[src/rtl/mem_bus_arbiter_pkg.sv]
// Shared types and helpers for the memory bus arbiter.
// Latency: n/a (types and pure functions only).
// Backpressure: n/a.
package arb_pkg;

  localparam int WORD_W    = 32;
  localparam int MAX_CORES = 8;
  localparam int IDX_W     = 3;   // enough to index MAX_CORES cores

  typedef enum logic [1:0] {
    IDLE = 2'd0,
    BUSY = 2'd1,
    RESP = 2'd2
  } arb_state_t;

  // One-hot (or all-zero) vector to binary index; all-zero maps to 0.
  function automatic logic [IDX_W-1:0] onehot_to_idx(input logic [MAX_CORES-1:0] oh);
    logic [IDX_W-1:0] idx;
    idx = '0;
    for (int i = 0; i < MAX_CORES; i++) begin
      if (oh[i]) idx = idx | IDX_W'(i);
    end
    return idx;
  endfunction

endpackage

[src/rtl/mem_bus_arbiter_if.sv]
// Bundle of core-side and memory-side signals of the shared memory port.
// Latency: n/a (wires only).
// Backpressure: cores hold req until ack; memory completes with mem_ready.
// Modports: master = arbiter view, slave = cores + memory view.
interface mem_bus_arbiter_if
  import arb_pkg::*;
#(
  parameter int NUM_CORES = 2
);
  logic [NUM_CORES-1:0]        req;
  logic [NUM_CORES-1:0]        we;
  logic [NUM_CORES*WORD_W-1:0] addr;
  logic [NUM_CORES*WORD_W-1:0] wdata;
  logic [NUM_CORES-1:0]        grant;
  logic [NUM_CORES-1:0]        ack;
  logic                        err;
  logic [WORD_W-1:0]           rdata;
  logic                        mem_req;
  logic                        mem_we;
  logic [WORD_W-1:0]           mem_addr;
  logic [WORD_W-1:0]           mem_wdata;
  logic                        mem_ready;
  logic [WORD_W-1:0]           mem_rdata;

  modport master (
    input  req, we, addr, wdata, mem_ready, mem_rdata,
    output grant, ack, err, rdata, mem_req, mem_we, mem_addr, mem_wdata
  );

  modport slave (
    output req, we, addr, wdata, mem_ready, mem_rdata,
    input  grant, ack, err, rdata, mem_req, mem_we, mem_addr, mem_wdata
  );
endinterface

[src/rtl/mem_bus_arbiter_rr_picker.sv]
// Round-robin pick: first requester at index >= rr_ptr, wrapping to the lowest.
// Latency: combinational.
// Backpressure: none; result is only consumed when the arbiter is idle.
// Ports: req (request vector), rr_ptr (search start) -> win_oh, win_idx.
module rr_picker
  import arb_pkg::*;
#(
  parameter int NUM_CORES = 2
) (
  input  logic [NUM_CORES-1:0] req,
  input  logic [IDX_W-1:0]     rr_ptr,
  output logic [NUM_CORES-1:0] win_oh,
  output logic [IDX_W-1:0]     win_idx
);

  logic [NUM_CORES-1:0] hi_oh;
  logic [NUM_CORES-1:0] lo_oh;
  logic                 hi_found;
  logic                 lo_found;

  // hi_*: lowest requester at or above rr_ptr; lo_*: lowest requester overall,
  // used when nothing at or above rr_ptr is asking (the wrap-around case).
  always_comb begin
    hi_oh    = '0;
    lo_oh    = '0;
    hi_found = 1'b0;
    lo_found = 1'b0;
    for (int i = 0; i < NUM_CORES; i++) begin
      if (req[i] && !lo_found) begin
        lo_oh[i] = 1'b1;
        lo_found = 1'b1;
      end
      if (req[i] && (IDX_W'(i) >= rr_ptr) && !hi_found) begin
        hi_oh[i] = 1'b1;
        hi_found = 1'b1;
      end
    end
    win_oh  = hi_found ? hi_oh : lo_oh;
    win_idx = onehot_to_idx(MAX_CORES'(win_oh));
  end

endmodule

[src/rtl/mem_bus_arbiter.sv]
// Round-robin arbiter sharing one main-memory port among NUM_CORES cache controllers.
// Latency: req in IDLE -> mem_req next cycle; mem_ready -> one-cycle ack next cycle.
// Backpressure: winner held until mem_ready or TIMEOUT cycles in BUSY (then err=1).
// Ports: clk, reset (async, active-low), bus (mem_bus_arbiter_if.master).
module mem_bus_arbiter
  import arb_pkg::*;
#(
  parameter int NUM_CORES = 2,
  parameter int TIMEOUT   = 16
) (
  input  logic              clk,
  input  logic              reset,
  mem_bus_arbiter_if.master bus
);

  localparam int CNT_W = $clog2(TIMEOUT);

  arb_state_t           state_q,     state_d;
  logic [IDX_W-1:0]     rr_ptr_q,    rr_ptr_d;
  logic [CNT_W-1:0]     cnt_q,       cnt_d;
  logic [NUM_CORES-1:0] grant_q,     grant_d;
  logic [NUM_CORES-1:0] ack_q,       ack_d;
  logic                 err_q,       err_d;
  logic [WORD_W-1:0]    rdata_q,     rdata_d;
  logic                 mem_req_q,   mem_req_d;
  logic                 mem_we_q,    mem_we_d;
  logic [WORD_W-1:0]    mem_addr_q,  mem_addr_d;
  logic [WORD_W-1:0]    mem_wdata_q, mem_wdata_d;

  logic [NUM_CORES-1:0] win_oh;
  logic [IDX_W-1:0]     win_idx;
  logic [IDX_W-1:0]     owner_idx;

  rr_picker #(.NUM_CORES(NUM_CORES)) u_picker (
    .req     (bus.req),
    .rr_ptr  (rr_ptr_q),
    .win_oh  (win_oh),
    .win_idx (win_idx)
  );

  assign owner_idx = onehot_to_idx(MAX_CORES'(grant_q));

  always_ff @(posedge clk or negedge reset) begin
    if (!reset) begin
      state_q     <= IDLE;
      rr_ptr_q    <= '0;
      cnt_q       <= '0;
      grant_q     <= '0;
      ack_q       <= '0;
      err_q       <= 1'b0;
      rdata_q     <= '0;
      mem_req_q   <= 1'b0;
      mem_we_q    <= 1'b0;
      mem_addr_q  <= '0;
      mem_wdata_q <= '0;
    end else begin
      state_q     <= state_d;
      rr_ptr_q    <= rr_ptr_d;
      cnt_q       <= cnt_d;
      grant_q     <= grant_d;
      ack_q       <= ack_d;
      err_q       <= err_d;
      rdata_q     <= rdata_d;
      mem_req_q   <= mem_req_d;
      mem_we_q    <= mem_we_d;
      mem_addr_q  <= mem_addr_d;
      mem_wdata_q <= mem_wdata_d;
    end
  end

  always_comb begin
    state_d     = state_q;
    rr_ptr_d    = rr_ptr_q;
    cnt_d       = cnt_q;
    grant_d     = grant_q;
    ack_d       = '0;
    err_d       = err_q;
    rdata_d     = rdata_q;
    mem_req_d   = mem_req_q;
    mem_we_d    = mem_we_q;
    mem_addr_d  = mem_addr_q;
    mem_wdata_d = mem_wdata_q;

    case (state_q)
      IDLE: begin
        grant_d     = '0;
        err_d       = 1'b0;
        rdata_d     = '0;
        mem_req_d   = 1'b0;
        mem_we_d    = 1'b0;
        mem_addr_d  = '0;
        mem_wdata_d = '0;
        if (|bus.req) begin
          state_d   = BUSY;
          grant_d   = win_oh;
          mem_req_d = 1'b1;
          cnt_d     = '0;
          // Latch the winner's request; its inputs are ignored from here on.
          for (int i = 0; i < NUM_CORES; i++) begin
            if (IDX_W'(i) == win_idx) begin
              mem_we_d    = bus.we[i];
              mem_addr_d  = bus.addr[i*WORD_W +: WORD_W];
              mem_wdata_d = bus.wdata[i*WORD_W +: WORD_W];
            end
          end
        end
      end

      BUSY: begin
        // mem_ready takes priority over a timeout expiring on the same cycle.
        if (bus.mem_ready) begin
          state_d   = RESP;
          ack_d     = grant_q;
          err_d     = 1'b0;
          rdata_d   = mem_we_q ? '0 : bus.mem_rdata;
          mem_req_d = 1'b0;
        end else if (cnt_q == CNT_W'(TIMEOUT - 1)) begin
          state_d   = RESP;
          ack_d     = grant_q;
          err_d     = 1'b1;
          rdata_d   = '0;
          mem_req_d = 1'b0;
        end else begin
          cnt_d = cnt_q + CNT_W'(1);
        end
      end

      RESP: begin
        state_d     = IDLE;
        grant_d     = '0;
        err_d       = 1'b0;
        rdata_d     = '0;
        mem_we_d    = 1'b0;
        mem_addr_d  = '0;
        mem_wdata_d = '0;
        rr_ptr_d    = (owner_idx == IDX_W'(NUM_CORES - 1)) ? '0 : owner_idx + IDX_W'(1);
      end

      default: state_d = IDLE;
    endcase
  end

  assign bus.grant     = grant_q;
  assign bus.ack       = ack_q;
  assign bus.err       = err_q;
  assign bus.rdata     = rdata_q;
  assign bus.mem_req   = mem_req_q;
  assign bus.mem_we    = mem_we_q;
  assign bus.mem_addr  = mem_addr_q;
  assign bus.mem_wdata = mem_wdata_q;

endmodule
[src/flat_wrapper.sv]
// flat-port wrapper written by rule: the top's interface ports become plain ports
module mem_bus_arbiter_flat import arb_pkg::*;
#(
  parameter int NUM_CORES = 2,
  parameter int TIMEOUT   = 16
)
  (clk, reset, bus_req, bus_we, bus_addr, bus_wdata, bus_mem_ready, bus_mem_rdata, bus_grant, bus_ack, bus_err, bus_rdata, bus_mem_req, bus_mem_we, bus_mem_addr, bus_mem_wdata);
  mem_bus_arbiter_if #(.NUM_CORES(NUM_CORES)) bus_i ();
  input  logic clk;
  input  logic reset;
  input wire logic [$bits(bus_i.req)-1:0] bus_req;
  input wire logic [$bits(bus_i.we)-1:0] bus_we;
  input wire logic [$bits(bus_i.addr)-1:0] bus_addr;
  input wire logic [$bits(bus_i.wdata)-1:0] bus_wdata;
  input wire logic [$bits(bus_i.mem_ready)-1:0] bus_mem_ready;
  input wire logic [$bits(bus_i.mem_rdata)-1:0] bus_mem_rdata;
  output wire logic [$bits(bus_i.grant)-1:0] bus_grant;
  output wire logic [$bits(bus_i.ack)-1:0] bus_ack;
  output wire logic [$bits(bus_i.err)-1:0] bus_err;
  output wire logic [$bits(bus_i.rdata)-1:0] bus_rdata;
  output wire logic [$bits(bus_i.mem_req)-1:0] bus_mem_req;
  output wire logic [$bits(bus_i.mem_we)-1:0] bus_mem_we;
  output wire logic [$bits(bus_i.mem_addr)-1:0] bus_mem_addr;
  output wire logic [$bits(bus_i.mem_wdata)-1:0] bus_mem_wdata;
  assign bus_i.req = bus_req;
  assign bus_i.we = bus_we;
  assign bus_i.addr = bus_addr;
  assign bus_i.wdata = bus_wdata;
  assign bus_i.mem_ready = bus_mem_ready;
  assign bus_i.mem_rdata = bus_mem_rdata;
  assign bus_grant = bus_i.grant;
  assign bus_ack = bus_i.ack;
  assign bus_err = bus_i.err;
  assign bus_rdata = bus_i.rdata;
  assign bus_mem_req = bus_i.mem_req;
  assign bus_mem_we = bus_i.mem_we;
  assign bus_mem_addr = bus_i.mem_addr;
  assign bus_mem_wdata = bus_i.mem_wdata;
  mem_bus_arbiter #(.NUM_CORES(NUM_CORES), .TIMEOUT(TIMEOUT)) u_core (.clk(clk), .reset(reset), .bus(bus_i));
endmodule
[config.mk]
export PLATFORM = ihp-sg13g2
export DESIGN_NAME = mem_bus_arbiter_flat
export DESIGN_NICKNAME = d
export VERILOG_FILES = /design/src/rtl/mem_bus_arbiter_pkg.sv /design/src/rtl/mem_bus_arbiter_if.sv /design/src/rtl/mem_bus_arbiter_rr_picker.sv /design/src/rtl/mem_bus_arbiter.sv /design/src/flat_wrapper.sv
export SDC_FILE = /design/constraint.sdc
export NUM_CORES = 1
export LEC_CHECK = 0
export BUFFER_PORTS_ARGS = -buffer_cell sg13g2_buf_1
export CORE_MARGIN = 24
export CORE_UTILIZATION = 37
export CTS_BUF_LIST = sg13g2_buf_16
export DETAILED_ROUTE_END_ITERATION = 10
export PLACE_DENSITY = 0.65
export SYNTH_ARGS = -nofsm -noshare
export SYNTH_HDL_FRONTEND = slang
export SYNTH_HIERARCHICAL = 1
export SYNTH_SLANG_ARGS = --single-unit
[constraint.sdc]
create_clock -name clk -period 1.5 [get_ports clk]
set_input_delay 0.075 -clock clk [delete_from_list [all_inputs] [get_ports clk]]
set_output_delay 0.075 -clock clk [all_outputs]
set_load 0.01 [all_outputs]
[ihp-sg13g2_excerpts/config.mk]
# Some lines of ihp-sg13g2/config.mk
# A value set with ?= is a default, which the design's own settings replace.
export DONT_USE_CELLS += \
sg13g2_lgcp_1 \
sg13g2_sighold \
sg13g2_slgcp_1 \
sg13g2_dfrbp_2
export IO_PLACER_V ?= Metal2
export IO_PLACER_H ?= Metal3
export CORE_MARGIN ?= 17.5
export PLACE_DENSITY ?= 0.65
export MIN_ROUTING_LAYER    ?= Metal2
export MAX_ROUTING_LAYER    ?= Metal5
[ihp-sg13g2_excerpts/tech.lef]
# Some lines of ihp-sg13g2/lef/sg13g2_tech.lef
LAYER Metal1
  TYPE ROUTING ;
  DIRECTION HORIZONTAL ;
  PITCH 0.42 ;
  WIDTH 0.16 ;
END Metal1
LAYER Metal2
  TYPE ROUTING ;
  DIRECTION VERTICAL ;
  PITCH 0.48 ;
  WIDTH 0.20 ;
END Metal2
LAYER Metal3
  TYPE ROUTING ;
  DIRECTION HORIZONTAL ;
  PITCH 0.42 ;
  WIDTH 0.20 ;
END Metal3
LAYER Metal4
  TYPE ROUTING ;
  DIRECTION VERTICAL ;
  PITCH 0.48 ;
  WIDTH 0.20 ;
END Metal4
LAYER Metal5
  TYPE ROUTING ;
  DIRECTION HORIZONTAL ;
  PITCH 0.42 ;
  WIDTH 0.20 ;
END Metal5
# Some lines of ihp-sg13g2/lef/sg13g2_stdcell.lef
SITE CoreSite
  CLASS CORE ;
  SIZE 0.48 BY 3.78 ;
END CoreSite
[ihp-sg13g2_excerpts/setRC.tcl]
# Some lines of ihp-sg13g2/setRC.tcl
# kohm/um and pF/um, for estimates until the routed wires are extracted.
set_layer_rc -layer Metal2 -resistance 2.53519E-03 -capacitance 1.69121E-04
set_layer_rc -layer Metal3 -resistance 1.54329E-03 -capacitance 1.82832E-04
set_layer_rc -layer Metal4 -resistance 6.31424E-04 -capacitance 1.66454E-04
set_layer_rc -layer Metal5 -resistance 6.84051E-04 -capacitance 8.57431E-05
set_wire_rc -signal -resistance 2.07259E-03 -capacitance 1.73072E-04
set_wire_rc -clock -resistance 2.48603E-03 -capacitance 1.44812E-04
[ihp-sg13g2_excerpts/cells.lib]
/* Parts of the Liberty data used for synthesis and timing (excerpt, values as in the source). It
   holds, for a selection of cell families, the type with the most total area after synthesis of run
   1. Some cells of the worst setup path after layout of run 1 are included. Some of that path's
   arcs have their delay table, in full. Where several tables fit an arc's edges, the slowest sets
   its delay; tables that set no delay on this path are left out. Other cells, attributes and tables
   are omitted. */
/* ihp-sg13g2/lib/sg13g2_stdcell_typ_1p20V_25C.lib */
library (sg13g2_stdcell_typ_1p20V_25C) {
  delay_model : table_lookup;
  capacitive_load_unit (1,pf);
  leakage_power_unit : "1pW";
  time_unit : "1ns";
  voltage_unit : "1V";
  input_threshold_pct_fall : 50;
  input_threshold_pct_rise : 50;
  nom_temperature : 25;
  nom_voltage : 1.2;
  output_threshold_pct_fall : 50;
  output_threshold_pct_rise : 50;
  slew_lower_threshold_pct_fall : 20;
  slew_lower_threshold_pct_rise : 20;
  slew_upper_threshold_pct_fall : 80;
  slew_upper_threshold_pct_rise : 80;
  operating_conditions (sg13g2_stdcell_typ_1p20V_25C) {
    process : 1;
    temperature : 25;
    voltage : 1.2;
  }
  lu_table_template (TIMING_DELAY_7x7ds1) {
    variable_1 : input_net_transition;
    variable_2 : total_output_net_capacitance;
  }
  cell (sg13g2_a21o_1) {
    area : 12.7008;
    pin (X) {
      direction : "output";
      function : "((A1*A2)+B1)";
      timing () {
        related_pin : "B1";
        timing_sense : positive_unate;
        timing_type : combinational;
        when : "(A1 * !A2)";
        cell_fall (TIMING_DELAY_7x7ds1) {
          index_1 ("0.0186, 0.0966, 0.174, 0.3294, 0.6408, 1.263, 2.5074");
          index_2 ("0.001, 0.0234, 0.039, 0.0648, 0.108, 0.18, 0.3");
          values ( \
            "0.0901402, 0.154753, 0.190701, 0.248833, 0.345181, 0.505336, 0.771759", \
            "0.12255, 0.187535, 0.223801, 0.282021, 0.378277, 0.538487, 0.805015", \
            "0.146158, 0.212662, 0.249121, 0.307515, 0.404032, 0.564307, 0.83072", \
            "0.180788, 0.24963, 0.286374, 0.344934, 0.441959, 0.602351, 0.869126", \
            "0.228856, 0.303456, 0.340949, 0.39918, 0.496167, 0.656833, 0.923722", \
            "0.291131, 0.376099, 0.414691, 0.472539, 0.569275, 0.729958, 0.997325", \
            "0.370661, 0.475097, 0.517637, 0.578478, 0.676273, 0.835808, 1.10286" \
          );
        }
      }
    }
    pin (A1) {
      direction : "input";
      capacitance : 0.00271758;
      rise_capacitance : 0.00270998;
      fall_capacitance : 0.00272519;
    }
    pin (A2) {
      direction : "input";
      capacitance : 0.00280734;
      rise_capacitance : 0.00285139;
      fall_capacitance : 0.00276328;
    }
    pin (B1) {
      direction : "input";
      capacitance : 0.00263163;
      rise_capacitance : 0.00269596;
      fall_capacitance : 0.00256731;
    }
  }
  cell (sg13g2_a21oi_1) {
    area : 9.072;
    cell_leakage_power : 114.477;
    pin (Y) {
      direction : "output";
      function : "!((A1*A2)+B1)";
    }
    pin (A1) {
      direction : "input";
      capacitance : 0.00301392;
      rise_capacitance : 0.00298592;
      fall_capacitance : 0.00304192;
    }
    pin (A2) {
      direction : "input";
      capacitance : 0.00304949;
      rise_capacitance : 0.00309582;
      fall_capacitance : 0.00300316;
    }
    pin (B1) {
      direction : "input";
      capacitance : 0.00287829;
      rise_capacitance : 0.0029488;
      fall_capacitance : 0.00280779;
    }
  }
  cell (sg13g2_buf_4) {
    area : 14.5152;
    pin (X) {
      direction : "output";
      function : "A";
      timing () {
        related_pin : "A";
        timing_sense : positive_unate;
        timing_type : combinational;
        cell_fall (TIMING_DELAY_7x7ds1) {
          index_1 ("0.0186, 0.0966, 0.174, 0.3294, 0.6408, 1.263, 2.5074");
          index_2 ("0.001, 0.0936, 0.156, 0.2592, 0.432, 0.72, 1.2");
          values ( \
            "0.0624446, 0.126646, 0.162059, 0.219971, 0.3164, 0.47678, 0.744084", \
            "0.0998451, 0.165055, 0.200625, 0.258456, 0.354944, 0.515315, 0.782426", \
            "0.124525, 0.191821, 0.227359, 0.285247, 0.381483, 0.541902, 0.809068", \
            "0.159644, 0.231784, 0.267445, 0.325087, 0.421314, 0.581694, 0.848629", \
            "0.206049, 0.287523, 0.324136, 0.381138, 0.476863, 0.636349, 0.903047", \
            "0.260422, 0.356317, 0.393672, 0.451581, 0.546171, 0.704788, 0.970741", \
            "0.316414, 0.433542, 0.476436, 0.536923, 0.632485, 0.792146, 1.05667" \
          );
        }
      }
    }
    pin (A) {
      direction : "input";
      capacitance : 0.00370215;
      rise_capacitance : 0.0038592;
      fall_capacitance : 0.00354511;
    }
  }
  cell (sg13g2_dfrbpq_1) {
    area : 48.9888;
    cell_leakage_power : 510.516;
    pin (Q) {
      direction : "output";
      function : "IQ";
    }
    pin (CLK) {
      direction : "input";
      capacitance : 0.00276968;
      rise_capacitance : 0.00296935;
      fall_capacitance : 0.00253673;
    }
    pin (D) {
      direction : "input";
      capacitance : 0.00141962;
      rise_capacitance : 0.00140953;
      fall_capacitance : 0.00142972;
    }
    pin (RESET_B) {
      direction : "input";
      capacitance : 0.00508666;
      rise_capacitance : 0.00509659;
      fall_capacitance : 0.00507838;
    }
    ff (IQ,IQN) {
      clear : "RESET_B'";
      clocked_on : "CLK";
      next_state : "D";
    }
  }
  cell (sg13g2_nand2_1) {
    area : 7.2576;
    cell_leakage_power : 81.2456;
    pin (Y) {
      direction : "output";
      function : "!(A*B)";
    }
    pin (A) {
      direction : "input";
      capacitance : 0.00288593;
      rise_capacitance : 0.00292764;
      fall_capacitance : 0.00284422;
    }
    pin (B) {
      direction : "input";
      capacitance : 0.00297812;
      rise_capacitance : 0.00309603;
      fall_capacitance : 0.0028602;
    }
  }
  cell (sg13g2_nor2b_1) {
    area : 9.072;
    cell_leakage_power : 130.258;
    pin (Y) {
      direction : "output";
      function : "!(A+!B_N)";
    }
    pin (A) {
      direction : "input";
      capacitance : 0.00292348;
      rise_capacitance : 0.00299738;
      fall_capacitance : 0.00284958;
    }
    pin (B_N) {
      direction : "input";
      capacitance : 0.00226593;
      rise_capacitance : 0.00229613;
      fall_capacitance : 0.00223574;
    }
  }
  cell (sg13g2_o21ai_1) {
    area : 9.072;
    cell_leakage_power : 126.64;
    pin (Y) {
      direction : "output";
      function : "!((A1+A2)*B1)";
    }
    pin (A1) {
      direction : "input";
      capacitance : 0.00337155;
      rise_capacitance : 0.00346418;
      fall_capacitance : 0.00327892;
    }
    pin (A2) {
      direction : "input";
      capacitance : 0.0033406;
      rise_capacitance : 0.00352754;
      fall_capacitance : 0.00315366;
    }
    pin (B1) {
      direction : "input";
      capacitance : 0.00320963;
      rise_capacitance : 0.00329962;
      fall_capacitance : 0.00311964;
    }
  }
}
After elaboration in Yosys (flattened, before gate mapping)
Cells that the tools add are included.
{"block": "op_classes", "addsub": 2, "n_eq_ne": 9, "order_cmp": 2, "reduce_logical": 17, "mux": 45}
{"cell": "32-bit 2-to-1 mux", "n": 9}
{"cell": "32-bit case mux with 2 select lines", "n": 3}
{"cell": "2-bit 2-to-1 mux", "n": 8}
{"cell": "1-bit 2-to-1 mux", "n": 15}
{"cell": "4-bit 2-to-1 mux", "n": 3}
{"cell": "2-bit case mux with 2 select lines", "n": 2}
{"cell": "4-bit case mux with 2 select lines", "n": 1}
{"cell": "1-bit by 3-bit greater-or-equal comparator with 1-bit output, first input constant", "n": 2}
{"cell": "1-bit case mux with 2 select lines", "n": 3}
{"cell": "2-bit AND reduction", "n": 3}
{"cell": "2-bit nonzero test", "n": 3}
{"cell": "4-bit by 1-bit adder with 4-bit output, second input constant", "n": 1}
{"cell": "4-bit equality test, second input constant", "n": 1}
{"cell": "1-bit logical AND", "n": 4}
{"cell": "2-bit inequality test, second input constant", "n": 2}
{"cell": "4-bit AND reduction", "n": 1}
{"cell": "2-bit OR reduction", "n": 2}
{"cell": "3-bit by 1-bit adder with 3-bit output, second input constant", "n": 1}
{"cell": "3-bit by 1-bit equality test with 1-bit output, second input constant", "n": 1}
{"cell": "3-bit zero test", "n": 1}
{"cell": "3-bit 2-to-1 mux", "n": 1}
{"cell": "3-bit by 2-bit inequality test with 1-bit output, second input constant", "n": 1}
{"cell": "2-bit by 1-bit equality test with 1-bit output, second input constant", "n": 1}
{"cell": "2-bit equality test, second input constant", "n": 1}
{"cell": "other kinds (4)", "n": 5}
{"block": "totals", "output_inout_bits": 103, "in_bits": 167, "reg_bits": 112}

Logic depth before layout (Yosys ltp)
Gate-level depths: netlist of run 1.
{"block": "depth", "depth_word": 13, "mapped_depth": 8, "depth_no_buf": 5}

By module
Netlist of run 1, hierarchy kept.
{"mod": "mem_bus_arbiter", "seq_area_each_um2": 5388.8, "n_inst": 1, "cells_each": 524, "area_per_inst_um2": 9324.1}
{"mod": "rr_picker", "seq_area_each_um2": 0.0, "n_inst": 1, "cells_each": 10, "area_per_inst_um2": 90.7}

Worst setup path after synthesis of run 1
OpenSTA, ideal clock, no wires.
{"block": "synth_path", "path_type": "flip-flop to flip-flop", "startpoint": "register u_core.state_q[1]", "endpoint": "register u_core.mem_addr_q[0], in the netlist u_core/bus.mem_addr[0]", "stages_incl_launch_ff": 8, "setup_slack_ns": 0.457, "t_required_ns": 1.372, "setup_time_ns": 0.128, "n_path_buf": 4, "arrival_time_ns": 0.915, "path_cell_list": "dfrbpq_1 -> buf_16 -> or3_2 -> or3_1 -> buf_1 -> buf_8 -> buf_8 -> o21ai_1"}
{"block": "synth_via", "elab_chain_cells": 2, "elab_cells_between_ends": 4}
{"element": "start, declared", "line_no": "mem_bus_arbiter.sv:18", "text": "arb_state_t state_q, state_d;"}
{"element": "start signal, assigned", "line_no": "mem_bus_arbiter.sv:57", "text": "state_q <= state_d;"}
{"element": "2-bit equality test or 2-bit zero test (tied branches)", "line_no": "mem_bus_arbiter.sv:84", "text": "case (state_q)"}
{"element": "32-bit case mux with 2 select lines or 2-bit nonzero test (tied branches)"}
{"element": "end signal, assigned", "line_no": "mem_bus_arbiter.sv:66", "text": "mem_addr_q <= mem_addr_d;"}
{"element": "end, declared", "line_no": "mem_bus_arbiter.sv:27", "text": "logic [WORD_W-1:0] mem_addr_q, mem_addr_d;"}
Several ways; a longest one is shown, not always the timed one.
A chain may end at the register's enable or synchronous reset.

Worst setup path in the final report of run 1
{"block": "layout_path", "startpoint": "register u_core.cnt_q[0]", "endpoint": "register u_core.rdata_q[11], in the netlist u_core/bus.rdata[11]"}
{"block": "layout_via", "elab_chain_cells": 3}
{"element": "start, declared", "line_no": "mem_bus_arbiter.sv:20", "text": "logic [CNT_W-1:0] cnt_q, cnt_d;"}
{"element": "start signal, assigned", "line_no": "mem_bus_arbiter.sv:59", "text": "cnt_q <= cnt_d;"}
{"element": "4-bit equality test", "line_no": "mem_bus_arbiter.sv:117", "text": "end else if (cnt_q == CNT_W'(TIMEOUT - 1)) begin"}
{"element": "3-bit by 2-bit inequality test with 1-bit output (no source line)"}
{"element": "2-bit AND reduction (no source line)"}
{"element": "end signal, assigned", "line_no": "mem_bus_arbiter.sv:63", "text": "rdata_q <= rdata_d;"}
{"element": "end, declared", "line_no": "mem_bus_arbiter.sv:24", "text": "logic [WORD_W-1:0] rdata_q, rdata_d;"}
Every way passes these cells.

Use of the excerpt's cells after synthesis of run 1
{"lib_cell": "dfrbpq_1", "n": 110, "area_um2": 5388.8}
{"lib_cell": "a21oi_1", "n": 70, "area_um2": 635.0}
{"lib_cell": "o21ai_1", "n": 69, "area_um2": 626.0}
{"lib_cell": "nor2b_1", "n": 67, "area_um2": 607.8}
{"lib_cell": "nand2_1", "n": 67, "area_um2": 486.3}
{"lib_cell": "a21o_1", "n": 35, "area_um2": 444.5}
{"lib_cell": "buf_4", "n": 5, "area_um2": 72.6}
{"lib_cell": "types not in the excerpt (20)", "n": 111, "area_um2": 1153.9}
{"lib_cell": "total", "n": 534, "area_um2": 9414.8}

Worst setup path after layout of run 1, arc by arc
Loads are pin plus wire capacitance. Wire resistance can move a delay away from a plain table lookup.
{"block": "layout_path_start", "path_type": "flip-flop to flip-flop", "launch_clock_arrival_ns": 0.2126}
{"lib_cell": "dfrbpq_1", "pins": "CLK->Q", "edges": "rise->rise", "input_wire_delay_ns": 0.0000, "input_transition_ns": 0.0247, "fanout": 6, "load_cap_pF": 0.0289, "cell_delay_ns": 0.2396}
{"lib_cell": "and4_1", "pins": "B->X", "edges": "rise->rise", "input_wire_delay_ns": 0.0003, "input_transition_ns": 0.1229, "fanout": 4, "load_cap_pF": 0.0214, "cell_delay_ns": 0.2414}
{"lib_cell": "nor3_2", "pins": "C->Y", "edges": "rise->fall", "input_wire_delay_ns": 0.0002, "input_transition_ns": 0.1104, "fanout": 2, "load_cap_pF": 0.0076, "cell_delay_ns": 0.0573}
{"lib_cell": "a21o_1", "pins": "B1->X", "edges": "fall->fall", "input_wire_delay_ns": 0.0000, "input_transition_ns": 0.0502, "fanout": 7, "load_cap_pF": 0.0314, "cell_delay_ns": 0.1860}
{"lib_cell": "buf_4", "pins": "A->X", "edges": "fall->fall", "input_wire_delay_ns": 0.0004, "input_transition_ns": 0.1086, "fanout": 8, "load_cap_pF": 0.0376, "cell_delay_ns": 0.1293}
{"lib_cell": "buf_1", "pins": "A->X", "edges": "fall->fall", "input_wire_delay_ns": 0.0004, "input_transition_ns": 0.0443, "fanout": 5, "load_cap_pF": 0.0227, "cell_delay_ns": 0.1172}
{"lib_cell": "a21o_1", "pins": "A2->X", "edges": "fall->fall", "input_wire_delay_ns": 0.0002, "input_transition_ns": 0.0779, "fanout": 1, "load_cap_pF": 0.0044, "cell_delay_ns": 0.1341}
{"block": "layout_capture", "arrival_time_ns": 1.3192, "t_required_ns": 1.5989, "setup_slack_ns": 0.2797}

==> results of run 1 <==
[cell usage in the layout, fill, tap and decap left out]
| master | count |
|---|---|
| nor2_1 | 8 |
| nand4_1 | 2 |
| nor3_1 | 4 |
| buf_8 | 1 |
| buf_4 | 4 |
| a22oi_1 | 2 |
| nor2b_2 | 2 |
| and4_1 | 1 |
| inv_1 | 10 |
| or3_2 | 1 |
| tielo | 4 |
| buf_16 | 17 |
| o21ai_1 | 69 |
| nor3_2 | 2 |
| nand2_1 | 67 |
| a21o_1 | 35 |
| or3_1 | 1 |
| a21oi_1 | 70 |
| nand2b_2 | 1 |
| dfrbpq_1 | 110 |
| nor2b_1 | 67 |
| nand2b_1 | 1 |
| buf_2 | 11 |
| nand3_1 | 1 |
| and2_1 | 34 |
| buf_1 | 335 |
| mux2_1 | 1 |
[layer usage]
metal   track usage [%]  up-vias
Metal1                -     2524
Metal5                0        -
Metal3             12.1       37
Metal2             18.3     2024
Metal4                0        0
[flip-flops by register name (all words and copies together) (netlist names)]
name / flops
u_core/bus.mem_addr: 32
u_core/bus.mem_wdata: 32
u_core/bus.rdata: 32
u_core/cnt_q: 4
u_core/bus.ack: 2
u_core/bus.grant: 2
u_core/state_q: 2
u_core/bus.err: 1
u_core/bus.mem_req: 1
u_core/bus.mem_we: 1
u_core/rr_ptr_q: 1
[through the flow]
step	instances	worst slack, ns	hold slack (ns)	instance area [um2]
2_1_floorplan	536	0.457	0.172	9430
3_3_place_gp	842	0.301	0.276	11500
3_5_place_dp	842	0.276	0.277	11500
6_report	861	0.280	0.0757	12300
4_1_cts	861	0.259	0.0409	12300
5_1_grt	861	0.150	0.0550	12300
[critical path, stage by stage, from the launching register on]
cell	delay, ns
dfrbpq_1	0.24
and4_1	0.24
nor3_2	0.06
a21o_1	0.19
buf_4	0.13
buf_1	0.12
a21o_1	0.13
[power breakdown]
group / total (mW) / internal, mW / switching [mW]
clock: 2.45 / 1.64 / 0.811
sequential: 5.07 / 4.86 / 0.214
combinational: 1.77 / 0.716 / 1.06
total: 9.30 / 7.22 / 2.08
[kinds of logic (layout without fill, tap and decap cells)]
family,count (synthesis),count (layout)
mux,1,1
flops,110,110
buf+inv,53,378
compound gates,176,176
other cells,2,4
simple gates,192,192
[how the worst max path moves through the flow]
stage                                to  slack [ns]
2_1_floorplan    u_core/bus.mem_addr[0]        0.46
3_3_place_gp   u_core/bus.mem_wdata[31]        0.30
3_5_place_dp       u_core/bus.rdata[11]        0.28
4_1_cts            u_core/bus.rdata[11]        0.26
5_1_grt         u_core/bus.mem_addr[31]        0.15
6_report           u_core/bus.rdata[11]        0.28
[layout make-up]
class                   instances  area share (%)
clock buffers                  17            6.29
flip-flops and latches        110            44.0
clock inverters                 2          0.0888
tie cells                       4           0.237
repair buffers                351            21.3
multi-input cells             369            27.7
inverters                       8           0.355
==> metrics.md, run 1 <==
| Metric | Value |
|---|---|
| Ports | between 200 and 300 |
| Hold Crit Endpoint | u_core/bus.mem_wdata[11] |
| Dpl hpwl | approximately 21,000 um |
| Most numerous cell in the Yosys netlist | dfrbpq_1 |
| Top layer in use | Metal4 |
| Relative slew slack | between 80 and 90% |
| Tap Count | 0 |
| Top cell type's share of synthesized area | 57.2% |
| Max-fanout violation count | 1 |
| Clk sinks | 110 |
| Worst EP arrival | between 1 and 1.5 ns |
| Final TNS setup | 0 ns |
| VDD IR-drop max | ~0.011 V |
| Post-Syn Area | around 9400 um2 |
| DRC violations left | 0 |
| Post-synthesis mux area share | 0.193% |
| Detail Route Metal4 WL | approximately 260 um |
| Share of cells above drive strength 1 | between 4 and 5% |
| Metal3 wire length | between 10,000 and 15,000 um |
| First-pass GRT wire length | around 35,000 um |
| Initial antenna violation count | 0 |
| Flip-flop and latch area | ~5400 um2 |
| Simple-Gate Fraction of Synth Area | between 10% and 20% |
| Main combinational cell family by area after synthesis | compound AO/OA/AOI/OAI gates |
| Compound-cell area share of the yosys netlist | a little under a fifth |
| Largest net degree at the start of global routing | 17 |
| Die X | 208 um |
| Startpoint class of the critical path | register |
| Critical path fanouts, max | 8 |
| Rows | 41 |
| Gpl congestion | about 0.6 |
| Slew Limit Fails | 0 |
| Routed WL | approximately 24,000 um |
| Root Buffer | buf_16 |
| Main flop type after synthesis | dfrbpq_1 |
| Leak | roughly 840 nW |
| Measured slew at the worst slew-check pin | about 0.27 ns |
| # resized after CTS | 0 |
| Fin util | between 40% and 50% |
| Post-synthesis register bit count | 110 |
| Final worst path period need | between 1 and 1.5 ns |
| Power Dens Cells | around 760 nW/um2 |
| Routed wire per std cell | about 28 um |
| Library cells used by synthesis | 27 |
| Final Hold Vio Count | 0 |
| Area leader, netlist | dfrbpq_1 |
| Die height | around 210 um |
| Num CTS Buffers | 17 |
| Initial core utilization | a little under two fifths |
| Fin nets | slightly above 1,000 |
| Syn Area/Cell | ~18 um2 |
| Area growth syn-to-layout | 30.1% |
| Global route overflow | 0 |
| Area of the multi-input gates | 3400 um2 |
| Post-CTS Setup Bufs | 0 |
| Status | complete, but fails checks |
| Post-synthesis sequential area ratio | between 50 and 60% |
| Layout Skew | approximately 0.0030 ns |
| 1st-iter DRT viols | approximately 160 |
| Vias in the first global route | 4,931 |
| Most instantiated cells after synthesis | 110 x dfrbpq_1, 70 x a21oi_1, 69 x o21ai_1 |
| CP startpoint | u_core/cnt_q[0] |
| Worst R2R Start | u_core/cnt_q[0] |
| # port buffers | about 270 |
| Detailed-route via count | roughly 4,600 |
| FF-to-FF End | u_core/bus.rdata[11] |
| FMAX | 0.819 GHz |
| Pre-Repair DR Iteration Count | 4 |
| Vias per cell | between 5 and 6 |
| Largest cells by area after synthesis | dfrbpq_1 57%, a21oi_1 6.7%, o21ai_1 6.6% |
| GRT Util Overall | between 7 and 8% |
| Metal2 WL | around 13,000 um |
| Fillers | between 1,000 and 1,500 |
| DRT antenna net count | 0 |
| Post-Synthesis Cells | approximately 530 |
| CP Capture Type | register |
| Critical Path RT | approximately 1.6 ns |
| Clock slew at reported path FFs | about 0.03 ns |
| FF-to-FF setup slack | around 0.28 ns |
| Max Cap Viol | 0 |
| CTS tree | done |
| Setup-failing EPs final | 0 |
| Hold wc startpoint | bus_wdata[43] |
| Number of diodes | 0 |
| Cts hold-fix bufs | 0 |
| Fraction of synthesized cell area in xor and xnor cells | 0% |
| H-tree level count | 4 |
| Failing checks | fanout limit |
| YS warnings | 5 |
| WHS Path Cells | 3 |
| CTS max path bufs | 2 |
| CP Class | reg2reg |
| Core area | 24,700 um2 |
| R2r worst-path depth | 6 |
| RSZ-0062 raised after global routing | false |
| Tcrit/Tclk final | 81.4% |
| Die area | around 43,000 um2 |
| Power, Total | 9.30 mW |
| Clock Latency Late Sink | between 0.2 and 0.25 ns |
| Min-Delay Path Class | in2reg |
(Power assumes the default switching activity.)
==> run 2, diff against run 1 <==
--- a/config.mk
+++ b/config.mk
@@ -10,7 +10,7 @@
 export CORE_UTILIZATION = 37
 export CTS_BUF_LIST = sg13g2_buf_16
 export DETAILED_ROUTE_END_ITERATION = 10
-export PLACE_DENSITY = 0.65
+export PLACE_DENSITY = 0.68
 export SYNTH_ARGS = -nofsm -noshare
 export SYNTH_HDL_FRONTEND = slang
 export SYNTH_HIERARCHICAL = 1
==> constraint.sdc (replaced) <==
create_clock -name clk -period 1.1 [get_ports clk]
set_input_delay 0.055 -clock clk [delete_from_list [all_inputs] [get_ports clk]]
set_output_delay 0.055 -clock clk [all_outputs]
set_load 0.01 [all_outputs]
==> run 2 against run 1 <==
The flow still finishes with violations (fanout limit). Global-route usage increased by 0.061 points. Highest routed layer unchanged. Register-to-register slack got worse by 0.23 ns. Largest cell class unchanged. Non-clock buffer count increased by 13. Clock-buffer cell count unchanged.
==> metrics.md, run 2 (synthesized netlist as in run 1, its figures left out) <==
| Metric | Value |
|---|---|
| Slew Limit Fails | 0 (unchanged) |
| CTS max path bufs | 2 (unchanged) |
| Failing checks | fanout limit |
| Fin nets | 1,041 (+1.3%) |
| Metal2 WL | 13,000 um (+1.4%) |
| Tcrit/Tclk final | 95.3% (+14 points) |
| Die area | 43,100 um2 (unchanged) |
| Die height | 208 um (unchanged) |
| DRC violations left | 0 (unchanged) |
| Detailed-route via count | 4,670 (+1.9%) |
| Clk sinks | 110 (unchanged) |
| Pre-Repair DR Iteration Count | 4 (unchanged) |
| 1st-iter DRT viols | 145 (-12%) |
| Termination of the worst setup path | u_core/bus.mem_addr[1] |
| Share of cells above drive strength 1 | 11.9% (+7.4 points) |
| Fin util | 51.8% (+2.2 points) |
| Worst EP arrival | 1.12 ns (-0.20 ns) |
| Fillers | 1,423 (-4.8%) |
| Max-fanout violation count | 1 (unchanged) |
| Hold wc startpoint | bus_addr[59] |
| Pre-CTS WS | 0.0180 ns (-0.258 ns) |
| Number of diodes | 0 (unchanged) |
| Metal3 wire length | 11,600 um (+4.1%) |
| Min-Delay Path Class | in2reg |
| Global route overflow | 0 (unchanged) |
| FMAX | 0.954 GHz (+16%) |
| # port buffers | 269 (unchanged) |
| RSZ-0062 raised after global routing | true |
| CP startpoint | u_core/rr_ptr_q[0] |
| Tap Count | 0 (unchanged) |
| Gpl congestion | 0.590 (+0.99%) |
| Design area | 12,800 um2 (+4.5%) |
| Final TNS setup | 0 ns (unchanged) |
| Largest net degree at the start of global routing | 17 (unchanged) |
| Routed wire per std cell | 28.5 um (+1.5%) |
| Routed WL | 24,900 um (+3.0%) |
| DRT antenna net count | 0 (unchanged) |
| Max Cap Viol | 0 (unchanged) |
| Root Buffer | buf_16 |
| PnR worst setup slack | 0.0517 ns (-0.228 ns) |
| Cells after DPL | 854 (+1.4%) |
| Layout Skew | 0.00461 ns (+0.00165 ns) |
| Vias in the first global route | 5,080 (+3.0%) |
| CTS tree | done |
| Crit-path cells | nor2b_2, a21o_1, buf_1, buf_2, a21oi_1, o21ai_1 |
| Leak | 822 nW (-1.7%) |
| Vias per cell | 5.34 (+0.34%) |
| Measured slew at the worst slew-check pin | 0.320 ns (+0.0475 ns) |
| Clock slew at reported path FFs | 0.03 ns (about the same) |
| Final worst path period need | 1.05 ns (-0.172 ns) |
| Worst stage delay on the critical path | 0.18 ns (-0.06 ns) |
| CP Capture Type | register |
| Core area | 24,700 um2 (unchanged) |
| Worst R2R Start | u_core/rr_ptr_q[0] |
| Placed cell areas | 11,800 um2 (+2.6%) |
| Rows | 41 (unchanged) |
| CP Class | reg2reg |
| VDD IR-drop max | 0.0185 V (+61%) |
| Num CTS Buffers | 17 (unchanged) |
| Die X | 208 um (unchanged) |
| Startpoint class of the critical path | register |
| Critical Path RT | 1.18 ns (-0.42 ns) |
| Area growth syn-to-layout | 36.0% |
| Initial antenna violation count | 0 (unchanged) |
| Ports | 270 (unchanged) |
| Flip-flop and latch area | 5390 um2 (unchanged) |
| Detail Route Metal4 WL | 356 um (+36%) |
| Relative slew slack | 87.2% (-1.9 points) |
| H-tree level count | 4 (unchanged) |
| FF-to-FF End | u_core/bus.mem_addr[1] |
| Final Hold Vio Count | 0 (unchanged) |
| Dpl hpwl | 21,000 um (+2.1%) |
| Setup-failing EPs final | 0 (unchanged) |
| Area of the multi-input gates | 3510 um2 (+3.3%) |
| Status | complete, but fails checks |
| Critical path fanouts, max | 6 (-2) |
| Most common cell after layout, fill and taps aside | buf_1 |
| Clock Latency Late Sink | 0.22 ns (about the same) |
| Cts hold-fix bufs | 0 (unchanged) |
| Most frequent cells in the layout | 305 x buf_1, 110 x dfrbpq_1, 69 x o21ai_1, 67 x nand2_1, 62 x nor2b_1 |
| Initial core utilization | 38.1% (unchanged) |
| R2r worst-path depth | 6 (unchanged) |
| Final Non-Filler Cells | 874 (+1.5%) |
| Worst path slowest cell | dfrbpq_1 |
| FF-to-FF setup slack | 0.05 ns (-0.23 ns) |
| GRT Util Overall | 7.48% (+0.061 points) |
| Power Dens Cells | 1010 nW/um2 (+33%) |
| First-pass GRT wire length | 35,800 um (+0.85%) |
==> run 2: per-stage QoR <==
| stage | power [mW] | hold WS, ns |
|---|---|---|
| floorplan | 8.48 | 0.152 |
| global placement | 9.55 | 0.270 |
| detailed placement | 9.59 | 0.273 |
| CTS | 13.0 | 0.0294 |
| global route | 13.5 | 0.0330 |
| finish | 12.9 | 0.0542 |
==> run 2: worst min-delay path by stage <==
stage / cells past startpoint / endpoint
after floorplan: 0 / u_core/bus.ack[0]
after global placement: 3 / u_core/bus.mem_wdata[31]
after detailed placement: 3 / u_core/bus.mem_addr[29]
after CTS: 3 / u_core/bus.rdata[7]
after global routing: 3 / u_core/bus.rdata[8]
final: 3 / u_core/bus.mem_addr[27]
==> run 2: timing repair <==
action | in CTS | in global routing
endpoints found under the setup margin | 1 | 90
cloned | 0 | 0
pin swaps | 0 | 3
gates resized for setup | 1 | 55
setup buffers | 0 | 1
==> run 2: power by group <==
| group | switching [mW] | total (mW) | internal [mW] |
|---|---|---|---|
| clock network | 1.12 | 3.35 | 2.24 |
| registers | 0.261 | 6.89 | 6.63 |
| logic | 1.53 | 2.71 | 1.18 |
| total | 2.91 | 12.9 | 10.0 |
==> run 2: area by class of cell <==
cell class / count / share of cell area [%]
Clock buffer: 17 / 6.02
Clock inverter: 2 / 0.0850
Inverter: 8 / 0.340
Multi-Input combinational cell: 369 / 27.4
Sequential cell: 110 / 42.1
Tie cell: 4 / 0.227
Timing Repair Buffer: 364 / 23.8
==> run 2: critical path: cells and delay by family (launching register included) <==
family                 cells  cell delay [ns]
and+or+nand+nor            1             0.11
AOI/OAI and AO/OA          3             0.31
buffers and inverters      2             0.31
DFF                        1             0.18
==> run 2: metal layers <==
metal	GRT usage [%]	part of all wire [%]	vias up
Metal5	0	0	-
Metal4	0.175	1.4	0
Metal3	12.6	47	39
Metal2	17.6	52	2092
Metal1	-	-	2539
==> run 3, diff against run 2 <==
--- a/config.mk
+++ b/config.mk
@@ -6,11 +6,14 @@
 export NUM_CORES = 1
 export LEC_CHECK = 0
 export BUFFER_PORTS_ARGS = -buffer_cell sg13g2_buf_1
+export CAP_MARGIN = 0
 export CORE_MARGIN = 24
 export CORE_UTILIZATION = 37
 export CTS_BUF_LIST = sg13g2_buf_16
 export DETAILED_ROUTE_END_ITERATION = 10
 export PLACE_DENSITY = 0.68
+export REMOVE_ABC_BUFFERS = 1
+export SETUP_SLACK_MARGIN = 0.3
 export SYNTH_ARGS = -nofsm -noshare
 export SYNTH_HDL_FRONTEND = slang
 export SYNTH_HIERARCHICAL = 1
==> run 3 against run 2 <==
The flow still finishes with violations (fanout limit). Core utilization grew 5.1 points. Power grew 6.6%. Sequential power is essentially flat. Hold slack lost 0.0023 ns. Clock power is essentially flat. Global-route usage grew 0.23 points. Design area grew 9.8%. Fmax shrank 3.7%. Clock skew shrank 0.0016 ns. Sequential share of layout area shrank 3.7 points. Die area is the same. Non-clock buffer count grew 16. Largest cell class unchanged.
==> metrics.md, run 3 (synthesized netlist as in run 1, its figures left out) <==
| Metric | Value |
|---|---|
| # port buffers | 269 (unchanged) |
| Routed wire per std cell | 29.3 um (+2.8%) |
| Global route overflow | 0 (unchanged) |
| CP Class | reg2reg |
| Cts hold-fix bufs | 0 (unchanged) |
| Area growth syn-to-layout | 49.3% |
| VDD IR-drop max | 0.0155 V (-16%) |
| Metal3 wire length | 12,300 um (+6.1%) |
| Core area | 24,700 um2 (unchanged) |
| Metal4 Use GR | 0% (-0.18 points) |
| Max Cap Viol | 0 (unchanged) |
| Detailed-route via count | 4,783 (+2.4%) |
| FMAX | 0.919 GHz (-3.7%) |
| Most Crowded Layer GR | Metal2 |
| Clk sinks | 110 (unchanged) |
| CP Capture Type | register |
| Metal3 usage | 13.4% (+0.80 points) |
| Final worst path period need | 1.09 ns (+0.0403 ns) |
| Largest net degree at the start of global routing | 17 (unchanged) |
| Clock slew at reported path FFs | 0.03 ns (about the same) |
| Final Hold Vio Count | 0 (unchanged) |
| Routed WL | 26,100 um (+4.7%) |
| Initial antenna violation count | 0 (unchanged) |
| DRC violations left | 0 (unchanged) |
| Metal2 Use GR | 17.8% (+0.19 points) |
| Clock Latency Late Sink | 0.21 ns (about the same) |
| Num CTS Buffers | 17 (unchanged) |
| Die height | 208 um (unchanged) |
| GRT Util Overall | 7.71% (+0.23 points) |
| Max-fanout violation count | 1 (unchanged) |
| Share of cells above drive strength 1 | 21.8% (+9.9 points) |
| Status | complete, but fails checks |
| Power, Total | 13.8 mW (+6.6%) |
| Tap Count | 0 (unchanged) |
| CTS max path bufs | 2 (unchanged) |
| Die X | 208 um (unchanged) |
| Placed cell areas | 11,800 um2 (+0.19%) |
| FF-to-FF setup slack | 0.01 ns (-0.04 ns) |
| Dpl hpwl | 20,700 um (-1.4%) |
| Die area | 43,100 um2 (unchanged) |
| Most frequent cells in the layout | 301 x buf_1, 108 x dfrbpq_1, 69 x o21ai_1, 67 x nand2_1, 43 x nor2b_2 |
| Flip-flop and latch area | 5390 um2 (about the same) |
| Power Dens Cells | 982 nW/um2 (-3.0%) |
| Failing checks | fanout limit |
| Relative slew slack | 90.7% (+3.5 points) |
| Worst EP arrival | 1.17 ns (+0.05 ns) |
| Pre-Repair DR Iteration Count | 4 (unchanged) |
| CTS tree | done |
| Gpl congestion | 0.590 (about the same) |
| Metal2 WL | 13,500 um (+4.1%) |
| Vias in the first global route | 5,144 (+1.3%) |
| DRT antenna net count | 0 (unchanged) |
| Layout Skew | 0.00297 ns (-0.00163 ns) |
| Fillers | 1,325 (-6.9%) |
| Fin nets | 1,057 (+1.5%) |
| Final Non-Filler Cells | 890 (+1.8%) |
| Setup-failing EPs final | 0 (unchanged) |
| Detail Route Metal4 WL | 283 um (-21%) |
| Root Buffer | buf_16 |
| First-pass GRT wire length | 37,000 um (+3.5%) |
| Rows | 41 (unchanged) |
| H-tree level count | 4 (unchanged) |
| Number of diodes | 0 (unchanged) |
| Startpoint class of the critical path | register |
| Vias per cell | 5.37 (+0.58%) |
| WHS | 0.0519 ns (-0.00231 ns) |
| Ports | 270 (unchanged) |
| Initial core utilization | 38.1% (unchanged) |
| Min-Delay Path Class | in2reg |
| 1st-iter DRT viols | 207 (+43%) |
| Most common cell after layout, fill and taps aside | buf_1 |
| Cells after DPL | 847 (-0.82%) |
| RSZ-0062 raised after global routing | true |
| Slew Limit Fails | 0 (unchanged) |
| Leak | 785 nW (-4.5%) |
| Tcrit/Tclk final | 99.0% (+3.7 points) |
| Design area | 14,100 um2 (+9.8%) |
| Measured slew at the worst slew-check pin | 0.233 ns (-0.0865 ns) |
| Critical path fanouts, max | 6 (unchanged) |
| Critical Path RT | 1.18 ns (about the same) |
| Area of the multi-input gates | 3800 um2 (+8.3%) |
-- run 3: cell count changes in the layout (fill, tap and decap cells not counted), moves of 4 or more --
cell | before | now
a21oi_2 | 17 | 40
buf_8 | 16 | 38
a21oi_1 | 53 | 30
nor2_2 | 0 | 5
nor2b_1 | 62 | 26
buf_16 | 17 | 32
nor2b_2 | 7 | 43
buf_1 | 305 | 301
buf_4 | 13 | 3
buf_2 | 30 | 23
nor2_1 | 8 | 3
-- run 3: metal layers --
| layer | share of wire, % | up-vias |
|---|---|---|
| Metal5 | 0 | - |
| Metal4 | 1.1 | 0 |
| Metal3 | 47 | 53 |
| Metal2 | 52 | 2150 |
| Metal1 | - | 2580 |
-- run 3: worst paths after layout --
| kind | start | cells after the start | endpoint |
|---|---|---|---|
| max in group asynchronous | reset | 3 | u_core/bus.mem_addr[13] |
| max | u_core/rr_ptr_q[0] | 10 | u_core/bus.mem_wdata[28] |
| min | bus_addr[34] | 3 | u_core/bus.mem_addr[2] |
| min in group asynchronous | reset | 1 | u_core/bus.ack[1] |
| min reg2reg | u_core/bus.mem_addr[14] | 2 | u_core/bus.mem_addr[14] |
| max reg2reg | u_core/rr_ptr_q[0] | 10 | u_core/bus.mem_wdata[28] |
-- run 3: cell type report --
type	count	share of cell area [%]
Clock buffer	17	5.48
Clock inverter	2	0.0774
Inverter	8	0.323
Multi-Input combinational cell	369	27.0
Sequential cell	110	38.4
Tie cell	4	0.206
Timing Repair Buffer	380	28.5
-- run 3: worst max-delay path: stages (launching register included) --
cell and delay (ns):
dfrbpq_1 0.17, nor2b_2 0.08, a21o_1 0.12, buf_8 0.09
buf_16 0.08, buf_16 0.07, buf_16 0.07, buf_2 0.08
nor2b_2 0.07, a21oi_2 0.04, o21ai_1 0.08
-- run 3: repair_timing --
action / 4_1_cts / 5_1_grt
gates cloned: 0 / 0
setup buffers: 19 / 5
gates resized for setup: 87 / 101
endpoints found under the hold margin: 0 / 0
setup endpoints to repair: 108 / 109
pin swaps: 36 / 44
-- run 3: metrics by stage --
stage,setup slack [ns],setup TNS [ns],util [%]
after detailed placement,-0.265,-1.16,47.7
after floorplan,-0.991,-92.30,-
after global routing,-0.0295,-0.0867,56.9
after CTS,0.0148,0,54.1
after global placement,0.0490,0,47.7
final,0.0114,0,56.9
-- run 3: power breakdown --
part / switching, mW / internal, mW / total (mW)
Combinational: 1.72 / 1.82 / 3.54
Sequential: 0.283 / 6.63 / 6.92
Clock: 1.11 / 2.24 / 3.34
Total: 3.11 / 10.7 / 13.8
